File: src/rtl/shift_pkg.sv
// -----------------------------------------------------------------------------
// shift_pkg
// Purpose : Shared encodings for the universal shift register.
//           - Mode selects how a shift is performed: logic, rotate, arithmetic,
//             or hold.
//           - Dir selects the shift direction.
// Ports   : none (package only)
// -----------------------------------------------------------------------------
package shift_pkg;

    localparam logic [1:0] MODE_LOGIC  = 2'b00;
    localparam logic [1:0] MODE_ROTATE = 2'b01;
    localparam logic [1:0] MODE_ARITH  = 2'b10;
    localparam logic [1:0] MODE_HOLD   = 2'b11;

    localparam logic DIR_LEFT  = 1'b0;
    localparam logic DIR_RIGHT = 1'b1;

endpackage

File: src/rtl/shift_bit_counter.sv
// -----------------------------------------------------------------------------
// shift_bit_counter
// Purpose : Counts effective shifts since the last clear and saturates at MAX.
//           o_done pulses for one cycle on the same edge where the count
//           reaches MAX. After saturation, o_done stays low until a clear.
// Ports   : i_clk    clock
//           i_rst    synchronous active-high reset
//           i_clear  restart the count (parallel load); has priority over i_inc
//           i_inc    one effective shift this cycle
//           o_count  shifts since last clear, saturating at MAX
//           o_done   one-cycle pulse when o_count reaches MAX
// -----------------------------------------------------------------------------
module shift_bit_counter #(
    parameter int MAX = 8,
    parameter int CW  = $clog2(MAX + 1)
) (
    input  logic          i_clk,
    input  logic          i_rst,
    input  logic          i_clear,
    input  logic          i_inc,
    output logic [CW-1:0] o_count,
    output logic          o_done
);

    localparam logic [CW-1:0] LAST = CW'(MAX - 1);
    localparam logic [CW-1:0] FULL = CW'(MAX);

    logic [CW-1:0] r_count;
    logic          r_done;

    always_ff @(posedge i_clk) begin
        if (i_rst) begin
            r_count <= '0;
            r_done  <= 1'b0;
        end else if (i_clear) begin
            r_count <= '0;
            r_done  <= 1'b0;
        end else begin
            // The pulse only fires on the LAST->FULL transition, so a
            // saturated counter never re-fires.
            r_done <= i_inc && (r_count == LAST);
            if (i_inc && (r_count != FULL))
                r_count <= r_count + 1'b1;
        end
    end

    assign o_count = r_count;
    assign o_done  = r_done;

endmodule

File: src/rtl/universal_shift_reg.sv
// -----------------------------------------------------------------------------
// universal_shift_reg
// Purpose : WIDTH-bit register for serializer/deserializer and bit-manipulation
//           use. It supports parallel load; logic, rotate and arithmetic
//           shifts in either direction; and a hold mode. A counter reports
//           shifts since the last load and pulses Done when a full word has
//           been shifted.
// Ports   : Clk         clock, all state on posedge
//           Reset       synchronous active-high reset
//           Load        parallel load of ParallelIn (beats ShiftEn)
//           ParallelIn  load data
//           ShiftEn     perform one shift this cycle
//           Dir         0 = toward MSB, 1 = toward LSB
//           Mode        00 LOGIC, 01 ROTATE, 10 ARITH, 11 HOLD
//           ShiftIn     serial input bit for LOGIC mode
//           ShiftOut    bit that leaves on the next shift (combinational)
//           RegContent  current register value
//           Count       shifts since last load, saturates at WIDTH
//           Done        one-cycle pulse when Count reaches WIDTH
// -----------------------------------------------------------------------------
module universal_shift_reg
    import shift_pkg::*;
#(
    parameter int               WIDTH   = 8,
    parameter logic [WIDTH-1:0] RST_VAL = '0
) (
    input  logic                       Clk,
    input  logic                       Reset,
    input  logic                       Load,
    input  logic [WIDTH-1:0]           ParallelIn,
    input  logic                       ShiftEn,
    input  logic                       Dir,
    input  logic [1:0]                 Mode,
    input  logic                       ShiftIn,
    output logic                       ShiftOut,
    output logic [WIDTH-1:0]           RegContent,
    output logic [$clog2(WIDTH+1)-1:0] Count,
    output logic                       Done
);

    logic [WIDTH-1:0] r_reg;
    logic [WIDTH-1:0] w_next;
    logic             w_shift;

    // HOLD is not a shift: neither the data nor the counter moves.
    assign w_shift = ShiftEn && !Load && (Mode != MODE_HOLD);

    always_comb begin
        w_next = r_reg;
        case ({Mode, Dir})
            {MODE_LOGIC,  DIR_LEFT }: w_next = {r_reg[WIDTH-2:0], ShiftIn};
            {MODE_LOGIC,  DIR_RIGHT}: w_next = {ShiftIn, r_reg[WIDTH-1:1]};
            {MODE_ROTATE, DIR_LEFT }: w_next = {r_reg[WIDTH-2:0], r_reg[WIDTH-1]};
            {MODE_ROTATE, DIR_RIGHT}: w_next = {r_reg[0], r_reg[WIDTH-1:1]};
            {MODE_ARITH,  DIR_LEFT }: w_next = {r_reg[WIDTH-2:0], 1'b0};
            {MODE_ARITH,  DIR_RIGHT}: w_next = {r_reg[WIDTH-1], r_reg[WIDTH-1:1]};
            default:                  w_next = r_reg;
        endcase
    end

    always_ff @(posedge Clk) begin
        if (Reset)
            r_reg <= RST_VAL;
        else if (Load)
            r_reg <= ParallelIn;
        else if (w_shift)
            r_reg <= w_next;
    end

    shift_bit_counter #(
        .MAX (WIDTH)
    ) u_counter (
        .i_clk   (Clk),
        .i_rst   (Reset),
        .i_clear (Load),
        .i_inc   (w_shift),
        .o_count (Count),
        .o_done  (Done)
    );

    // ShiftOut follows Dir immediately so a serializer can present the next
    // bit in the same cycle that Dir changes.
    assign ShiftOut   = Dir ? r_reg[0] : r_reg[WIDTH-1];
    assign RegContent = r_reg;

endmodule

File: config.mk
export PLATFORM = ihp-sg13g2
export DESIGN_NAME = universal_shift_reg
export DESIGN_NICKNAME = d
export VERILOG_FILES = /design/src/rtl/shift_pkg.sv /design/src/rtl/shift_bit_counter.sv /design/src/rtl/universal_shift_reg.sv
export SDC_FILE = /design/constraint.sdc
export NUM_CORES = 1
export LEC_CHECK = 0
export BUFFER_PORTS_ARGS = -buffer_cell sg13g2_buf_2
export CORE_MARGIN = 18
export CORE_UTILIZATION = 25
export DETAILED_ROUTE_END_ITERATION = 7
export GPL_TIMING_DRIVEN = 0
export PLACE_DENSITY = 0.42
export RECOVER_POWER = 25
export SLEW_MARGIN = 20
export SYNTH_ARGS = -nofsm -noshare
export SYNTH_HDL_FRONTEND = slang
export SYNTH_SLANG_ARGS = --single-unit
File: constraint.sdc
create_clock -name Clk -period 1 [get_ports Clk]
set_input_delay 0.15 -clock Clk [delete_from_list [all_inputs] [get_ports Clk]]
set_output_delay 0.15 -clock Clk [all_outputs]
set_load 0.05 [all_outputs]
==> impl_metrics.yaml, run 1 <==
status:
  status: "finished clean"
grt:
  grt_pass1_vias: 774
  antenna_found_initial: 0
  grt_max_degree: 9
  gr-total-overflow: 0
  grt_usage_pct: 3.790
  grt_pass1_wl_um: 5090
clocking:
  htree_levels: 1
  clk_pin_slew_worst_paths_ns: 0.05
  cts_root_buffer: "buf_4"
  cts.sink_count: 13
  clock_latency_ns: 0.18
  cts_setup_buffers: 0
  cts_buffers: 3
  cts_buffer_depth: 2
  cts_tree: "built"
finish:
  final_core_utilization_pct: 32.86
  area_growth_pct: 27.91
  final_nets: 154
  fin_cells: 137
  design_area_um2: 1896
  drive_above_1_share_pct: 24.82
  antennaDiodeCount: 0
sta:
  period_share_pct: 92.80
  setup_viol: 0
  rsz0062_at_grt: "false"
  tightest_slew_ns: 0.3495
  max_slew_margin_pct: 86.06
  drv_fanout: 0
  finalCriticalPeriod_ns: 0.9280
  finClkSkew_ns: 0.0009163
  slew_viol_final: 0
  hold_slack_ns: 0.1754
  final_hold_viol_count: 0
  fmax_ghz: 1.078
job:
  maxCapViolCount: 0
critical_path:
  critPathLaunch: "Dir"
  crit_path_top_delay_cell: "mux2_1"
  worstPathCellList: "buf_2 > buf_2 > buf_2 > mux2_1 > buf_2"
  timing_worst_setup_path_type: "in2out"
  end_kind: "output port"
  path_max_fanout: 8
  arrival_ns: 0.78
  r2r_start: "u_counter.o_count[0]$_SDFFE_PP0P_"
  cp_slowest_stage_delay_ns: 0.18
  start_kind: "input port"
  r2r-end: "u_counter.o_count[3]$_SDFFE_PP0P_"
  rrSetupSlack_ns: 0.08
  r2r_cells: 4
  cp_common_cell: "buf_2"
  cp.required_ns: 0.85
hold_path:
  hp-class: "in2reg"
  hold_end: "RegContent[7]$_SDFFE_PP0P_"
  holdPathStages: 3
  worstHoldStart: "ParallelIn[7]"
detailed_routing:
  ant_nets: 0
  viasPerCell: 5.248
  wl_metal3_um: 1544
  drc: 0
  via_count: 719
  routedWlPerCell_um: 24.32
  wl_metal2_um: 1787
  dr.pass1.iters: 4
  wl_um: 3332
  wl_metal4_um: 0
  drt_iter0_drc: 24
synthesis:
  synthCells: 89
  synth_comb_area_leader: "simple AND/OR/NAND/NOR gates"
  synthSimpleGateAreaFrac_pct: 21.67
  yosys.cell_types.count: 26
  synth_area_um2: 1482
  synth-compound-area-share_pct: 11.99
  yosysWarnings: 1
  ys_seq_elements: 13
  yosys.area_share.xor_xnor_pct: 1.958
  synth_area_per_cell_um2: 16.66
  ys_seq_area_share_pct: 42.96
  synthMuxAreaShare_pct: 17.14
floorplanning:
  core_um2: 5770
  fp-row-count: 20
  fp.dieH_um: 113
  dieArea_um2: 12770
  dieWidth_um: 113
  io_pins: 30
  start_util_pct: 25.69
  tapCellCount: 0
power_and_ir_drop:
  power_leakage_nw: 244.1
  irDropWorstVdd_v: 0.01069
  cellPowerDensity_nw_per_um2: 618.4
placement:
  post-place-cells: 133
  io_buffers: 28
  gp_congestion: 0.4725
  placed_cell_area_um2: 1854
  detailed_place_hpwl_um: 2657
==> area by class of cell <==
type	instances	area, µm²
Clock buffer	3	43.55
Sequential cell	13	638.7
Inverter	3	16.33
Multi-Input combinational cell	68	782.0
Buffer	4	39.92
Clock inverter	1	5.443
Tie cell	13	94.35
Fill cell	414	3874
Timing Repair Buffer	32	275.8
==> synth_stat cells <==
cell type	n	share of area (%)
nor2b_1	2	1.2
tiehi	1	0.49
buf_1	1	0.49
mux2_1	14	17
nand4_1	2	1.5
or2_1	1	0.61
nand3_1	3	1.8
a22oi_1	1	0.73
nand2_1	8	3.9
xnor2_1	1	0.98
inv_1	3	1.1
a221oi_1	2	2.0
o21ai_1	2	1.2
dfrbpq_1	13	43
a21oi_1	2	1.2
nor4_1	1	0.73
nor2b_2	1	0.86
nor3_1	1	0.61
nor2_1	13	6.4
or3_1	2	1.7
buf_2	2	1.2
buf_4	1	0.98
a21o_1	8	6.9
xor2_1	1	0.98
nand2_2	2	1.5
nand3b_1	1	0.86
==> registers in the layout (all words and copies together) (netlist names) <==
signal	count
u_counter.o_count	4
u_counter.o_done	1
RegContent	8
==> timing repair <==
action                                 CTS  global route
hold buffers                             0             0
setup endpoints to repair                1             0
gates resized for setup                  1             0
endpoints found under the hold margin    0             0
==> worst max-delay path by stage <==
stage	to	cells past startpoint
final	ShiftOut	5
after global routing	u_counter.o_count[3]$_SDFFE_PP0P_	4
after CTS	ShiftOut	5
after detailed placement	RegContent[6]$_SDFFE_PP0P_	6
after global placement	RegContent[6]$_SDFFE_PP0P_	5
after floorplan	u_counter.o_count[3]$_SDFFE_PP0P_	4
==> worst max-delay path: cells and delay by family <==
kind / cells / cell delay, ns
buffers and inverters: 4 / 0.44
muxes: 1 / 0.18
==> cell families (layout without fill, tap and decap cells) <==
| kind of cell | Yosys count | count (layout) |
|---|---|---|
| AO/OA/AOI/OAI | 15 | 15 |
| XOR/XNOR | 2 | 2 |
| AND/OR/NAND/NOR | 37 | 37 |
| other | 1 | 13 |
| multiplexers | 14 | 14 |
| flip-flops | 13 | 13 |
| buffers and inverters | 7 | 43 |
==> placed cells by master, fill, tap and decap left out, types with 3 or more instances in the layout <==
cell type / instances
buf_4: 4
mux2_1: 14
nor2_1: 13
tiehi: 13
buf_1: 9
inv_1: 4
nand3_1: 3
buf_2: 26
nand2_1: 8
a21o_1: 8
dfrbpq_1: 12
==> power by group <==
part           internal [mW]  switching (mW)  total [mW]
Sequential             0.728          0.0159       0.744
Clock                  0.114           0.118       0.232
Combinational         0.0854           0.111       0.196
Total                  0.928           0.245        1.17
==> per-stage QoR <==
step                worst slack (ns)  total power [mW]  TNS [ns]
global placement             0.07118            0.9472         0
finish                       0.07196             1.173         0
CTS                          0.06058             1.189         0
floorplan                    0.06232            0.8826         0
global route                0.003233             1.226         0
detailed placement          -0.07039            0.9533   -0.3177
==> per-layer routing <==
metal	share of wire, %	global-route usage, %	vias up
Metal4	0	0	0
Metal2	54	9.611	313
Metal3	46	5.986	0
Metal1	-	-	406
Metal5	0	0	-
(Power assumes the default switching activity.)
==> inputs of run 2 (changes only) <==
- CORE_AREA: not set -> 18 18 81 84
- CORE_MARGIN: 18 -> not set
- CORE_UTILIZATION: 25 -> not set
- DIE_AREA: not set -> 0 0 99 102
- PLACE_DENSITY: 0.42 -> 0.6
==> impl_metrics.yaml, run 2 (synthesis gave the netlist of run 1 again) <==
clocking:
  cts_buffers: 3
  cts.sink_count: 13
  cts_setup_buffers: 0
  htree_levels: 1
  cts_buffer_depth: 2
  clock_latency_ns: 0.17
  cts_root_buffer: "buf_2"
  hold_buffers: 0
  post_cts_resized: 0
  clk_pin_slew_worst_paths_ns: 0.08
  cts_tree: "built"
grt:
  grt_usage_pct: 4.422
  antenna_found_initial: 0
  grt_max_degree: 9
  grt_pass1_wl_um: 4867
  gr-total-overflow: 0
  grt_pass1_vias: 807
floorplanning:
  start_util_pct: 36.97
  tapCellCount: 0
  dieArea_um2: 10100
  dieWidth_um: 99
  core_um2: 4010
  fp-row-count: 17
  fp.dieH_um: 102
  io_pins: 30
critical_path:
  timing_worst_setup_path_type: "in2out"
  worstPathCellList: "buf_2 > buf_2 > buf_2 > mux2_1 > buf_2"
  crit_path_top_delay_cell: "mux2_1"
  cp.required_ns: 0.85
  cp_num_buf_inv: 4
  cp_slowest_stage_delay_ns: 0.18
  arrival_ns: 0.76
  cpLargestDelayFamily: "buffers and inverters"
  path_max_fanout: 8
  cp_common_cell: "buf_2"
  start_kind: "input port"
  end_kind: "output port"
detailed_routing:
  ant_nets: 0
  wl_metal2_um: 1718
  wl_metal3_um: 1272
  drt_iter0_drc: 57
  via_count: 713
  drc: 0
  routedWlPerCell_um: 22.28
  wl_metal4_um: 63
  dr.pass1.iters: 4
  wl_um: 3053
  viasPerCell: 5.204
finish:
  antennaDiodeCount: 0
  drive_above_1_share_pct: 24.82
  final_nets: 154
  final_core_utilization_pct: 46.88
  mostFrequentLayoutCell: "buf_2"
  largest_register_ffs: 8
  area_growth_pct: 26.81
  layout_common_cells: "buf_2 (29), mux2_1 (14), tiehi (13), nor2_1 (13), dfrbpq_1 (12)"
  design_area_um2: 1880
sta:
  tightest_slew_ns: 0.2950
  drv_fanout: 0
  setup_viol: 0
  max_slew_margin_pct: 88.23
  fmax_ghz: 1.094
  final_hold_viol_count: 0
  finalCriticalPeriod_ns: 0.9140
  slew_viol_final: 0
  finClkSkew_ns: 0.0008274
  final.setup.tns_ns: 0
  period_share_pct: 91.40
  rsz0062_at_grt: "false"
placement:
  io_buffers: 28
  detailed_place_hpwl_um: 2513
  placed_cell_area_um2: 1854
  gp_congestion: 0.4780
job:
  maxCapViolCount: 0
power_and_ir_drop:
  cellPowerDensity_nw_per_um2: 588.2
  power_leakage_nw: 139.6
  irDropWorstVdd_v: 0.002938
status:
  status: "finished clean"
hold_path:
  hp-class: "in2reg"
## run 2: power by group
part           total (mW)  internal (mW)  switching (mW)
combinational       0.195         0.0854           0.109
clock               0.173         0.0635           0.109
sequential          0.738          0.723          0.0153
## run 2: layout make-up
type	count	area [µm²]
Tie cell	13	94.35
Inverter	3	16.33
Fill cell	255	2130
Multi-Input combinational cell	68	782.0
Buffer	4	39.92
Sequential cell	13	638.7
Clock buffer	3	27.22
Timing Repair Buffer	32	275.8
Clock inverter	1	5.443
## run 2: per-layer routing
layer	share of wire, %	GRT usage, %	up-vias
Metal4	2.1	0.09403	0
Metal3	42	6.615	15
Metal5	0	0	-
Metal2	56	11.47	296
Metal1	-	-	402
## run 2: tightest hold or removal path, cell delays in order
cell    delay [ns]
buf_4         0.07
nor2_1        0.03
a21o_1        0.07
## run 2: metrics by stage
stage / power (mW) / instances / hold WS [ns] / setup WS, ns
2_1_floorplan: 0.8826 / 101 / 0.2685 / 0.06232
3_3_place_gp: 0.9435 / 129 / 0.3091 / 0.08078
3_5_place_dp: 0.9500 / 133 / 0.3194 / -0.04457
4_1_cts: 1.116 / 137 / 0.1720 / 0.01824
5_1_grt: 1.149 / 137 / 0.1687 / 0.03370
6_report: 1.106 / 137 / 0.1775 / 0.08604
## run 2: final timing paths
| kind | start | end | slack (ns) | depth (start not counted) |
|---|---|---|---|---|
| min | Reset | RegContent[1]$_SDFFE_PP0P_ | 0.18 | 3 |
| max | Dir | ShiftOut | 0.09 | 5 |
| min reg2reg | u_counter.o_count[0]$_SDFFE_PP0P_ | u_counter.o_count[0]$_SDFFE_PP0P_ | 0.34 | 2 |
| max reg2reg | u_counter.o_count[0]$_SDFFE_PP0P_ | u_counter.o_count[3]$_SDFFE_PP0P_ | 0.09 | 4 |
==> inputs of run 3 (changes only) <==
- MAX_ROUTING_LAYER: not set -> Metal4
==> impl_metrics.yaml, run 3 (synthesis gave the netlist of run 1 again) <==
sta:
  tightest_slew_ns: 0.2900
  max_slew_margin_pct: 88.44
  drv_fanout: 0
  rsz0062_at_grt: "false"
  finClkSkew_ns: 0.001616
  final_hold_viol_count: 0
  period_share_pct: 91.21
  slew_viol_final: 0
  finalCriticalPeriod_ns: 0.9121
  hold_slack_ns: 0.1778
  fmax_ghz: 1.096
  setup_viol: 0
  final.setup.tns_ns: 0
critical_path:
  timing_worst_setup_path_type: "in2out"
  cpLargestDelayFamily: "buffers and inverters"
  arrival_ns: 0.76
  cp_num_buf_inv: 4
  r2r-end: "u_counter.o_count[3]$_SDFFE_PP0P_"
  path_max_fanout: 8
  start_kind: "input port"
  r2r_start: "u_counter.o_count[0]$_SDFFE_PP0P_"
  cp.required_ns: 0.85
  cp_slowest_stage_delay_ns: 0.18
  rrSetupSlack_ns: 0.09
  end_kind: "output port"
  cp_common_cell: "buf_2"
  r2r_cells: 4
  worstPathCellList: "buf_2 > buf_2 > buf_2 > mux2_1 > buf_2"
  crit_path_top_delay_cell: "mux2_1"
detailed_routing:
  wl_um: 3061
  ant_nets: 0
  wl_metal4_um: 58
  highest_layer: "Metal4"
  drt_iter0_drc: 86
  routedWlPerCell_um: 22.34
  wl_metal3_um: 1264
  viasPerCell: 5.168
  dr.pass1.iters: 4
  wl_metal2_um: 1739
  via_count: 708
  drc: 0
grt:
  grt_pass1_vias: 806
  grt_pass1_wl_um: 4903
  antenna_found_initial: 0
  gr-total-overflow: 0
  grt_usage_pct: 6.120
  grt_max_degree: 9
floorplanning:
  core_um2: 4010
  fp.dieH_um: 102
  fp-row-count: 17
  start_util_pct: 36.97
  tapCellCount: 0
  io_pins: 30
  dieArea_um2: 10100
  dieWidth_um: 99
placement:
  io_buffers: 28
  placed_cell_area_um2: 1854
  detailed_place_hpwl_um: 2513
  gp_congestion: 0.5961
hold_path:
  hp-class: "in2reg"
  hold_end: "RegContent[2]$_SDFFE_PP0P_"
  holdPathStages: 3
  worstHoldStart: "Reset"
clocking:
  cts_root_buffer: "buf_2"
  cts_buffer_depth: 2
  clock_latency_ns: 0.17
  clk_pin_slew_worst_paths_ns: 0.08
  cts_tree: "built"
  cts_buffers: 3
  hold_buffers: 0
  htree_levels: 1
  cts.sink_count: 13
finish:
  mostFrequentLayoutCell: "buf_2"
  drive_above_1_share_pct: 24.82
  antennaDiodeCount: 0
  fillers: 255
  layout_common_cells: "buf_2 (29), mux2_1 (14), tiehi (13), nor2_1 (13), dfrbpq_1 (12)"
  final_core_utilization_pct: 46.88
  design_area_um2: 1880
  final_nets: 154
  area_growth_pct: 26.81
  largest_register_ffs: 8
power_and_ir_drop:
  power_mw: 1.106
  power_leakage_nw: 139.6
  cellPowerDensity_nw_per_um2: 588.6
  irDropWorstVdd_v: 0.002921
status:
  status: "finished clean"
job:
  maxCapViolCount: 0
-- run 3: how the worst max path moves through the flow --
stage                                            startpoint                           endpoint  cells past startpoint
final                                                   Dir                           ShiftOut                      5
after global routing      u_counter.o_count[0]$_SDFFE_PP0P_  u_counter.o_count[3]$_SDFFE_PP0P_                      4
after CTS                                               Dir                           ShiftOut                      5
after detailed placement                                Dir         RegContent[4]$_SDFFE_PP0P_                      6
after global placement                                  Dir         RegContent[6]$_SDFFE_PP0P_                      5
after floorplan           u_counter.o_count[0]$_SDFFE_PP0P_  u_counter.o_count[3]$_SDFFE_PP0P_                      4
-- run 3: power by group --
group	total, mW	internal [mW]	switching, mW
clock network	0.173	0.0635	0.110
registers	0.738	0.723	0.0154
logic	0.195	0.0854	0.110
-- run 3: per-layer routing --
metal / GRT usage [%] / vias up
Metal1: - / 402
Metal2: 11.57 / 291
Metal3: 6.577 / 15
Metal4: 0.09403 / 0
Metal5: - / -
-- run 3: final cells by class --
cell class                 count  area (µm²)  area share [%]
sequential                    13       638.7           33.98
buffer                         4       39.92           2.124
inverter                       3       16.33          0.8687
tie                           13       94.35           5.019
clock buffer                   3       27.22           1.448
timing repair buffer          32       275.8           14.67
clock inverter                 1       5.443          0.2896
multi-input combinational     68       782.0           41.60
-- run 3: repair_timing --
item,CTS,global route
gates resized for setup,0,1
setup endpoints to repair,0,1
setup buffers,0,0
-- run 3: through the flow --
step | std cells | worst slack, ns
finish | 137 | 0.08788
global route | 137 | 0.03370
CTS | 137 | 0.01824
detailed placement | 133 | -0.04457
global placement | 129 | 0.08078
floorplan | 101 | 0.06232
-- run 3: worst min-delay path, delay by kind of cell --
family                 cells  cell delay, ns
buffers and inverters      1            0.07
AND/OR/NAND/NOR            1            0.04
AO/OA/AOI/OAI              1            0.07
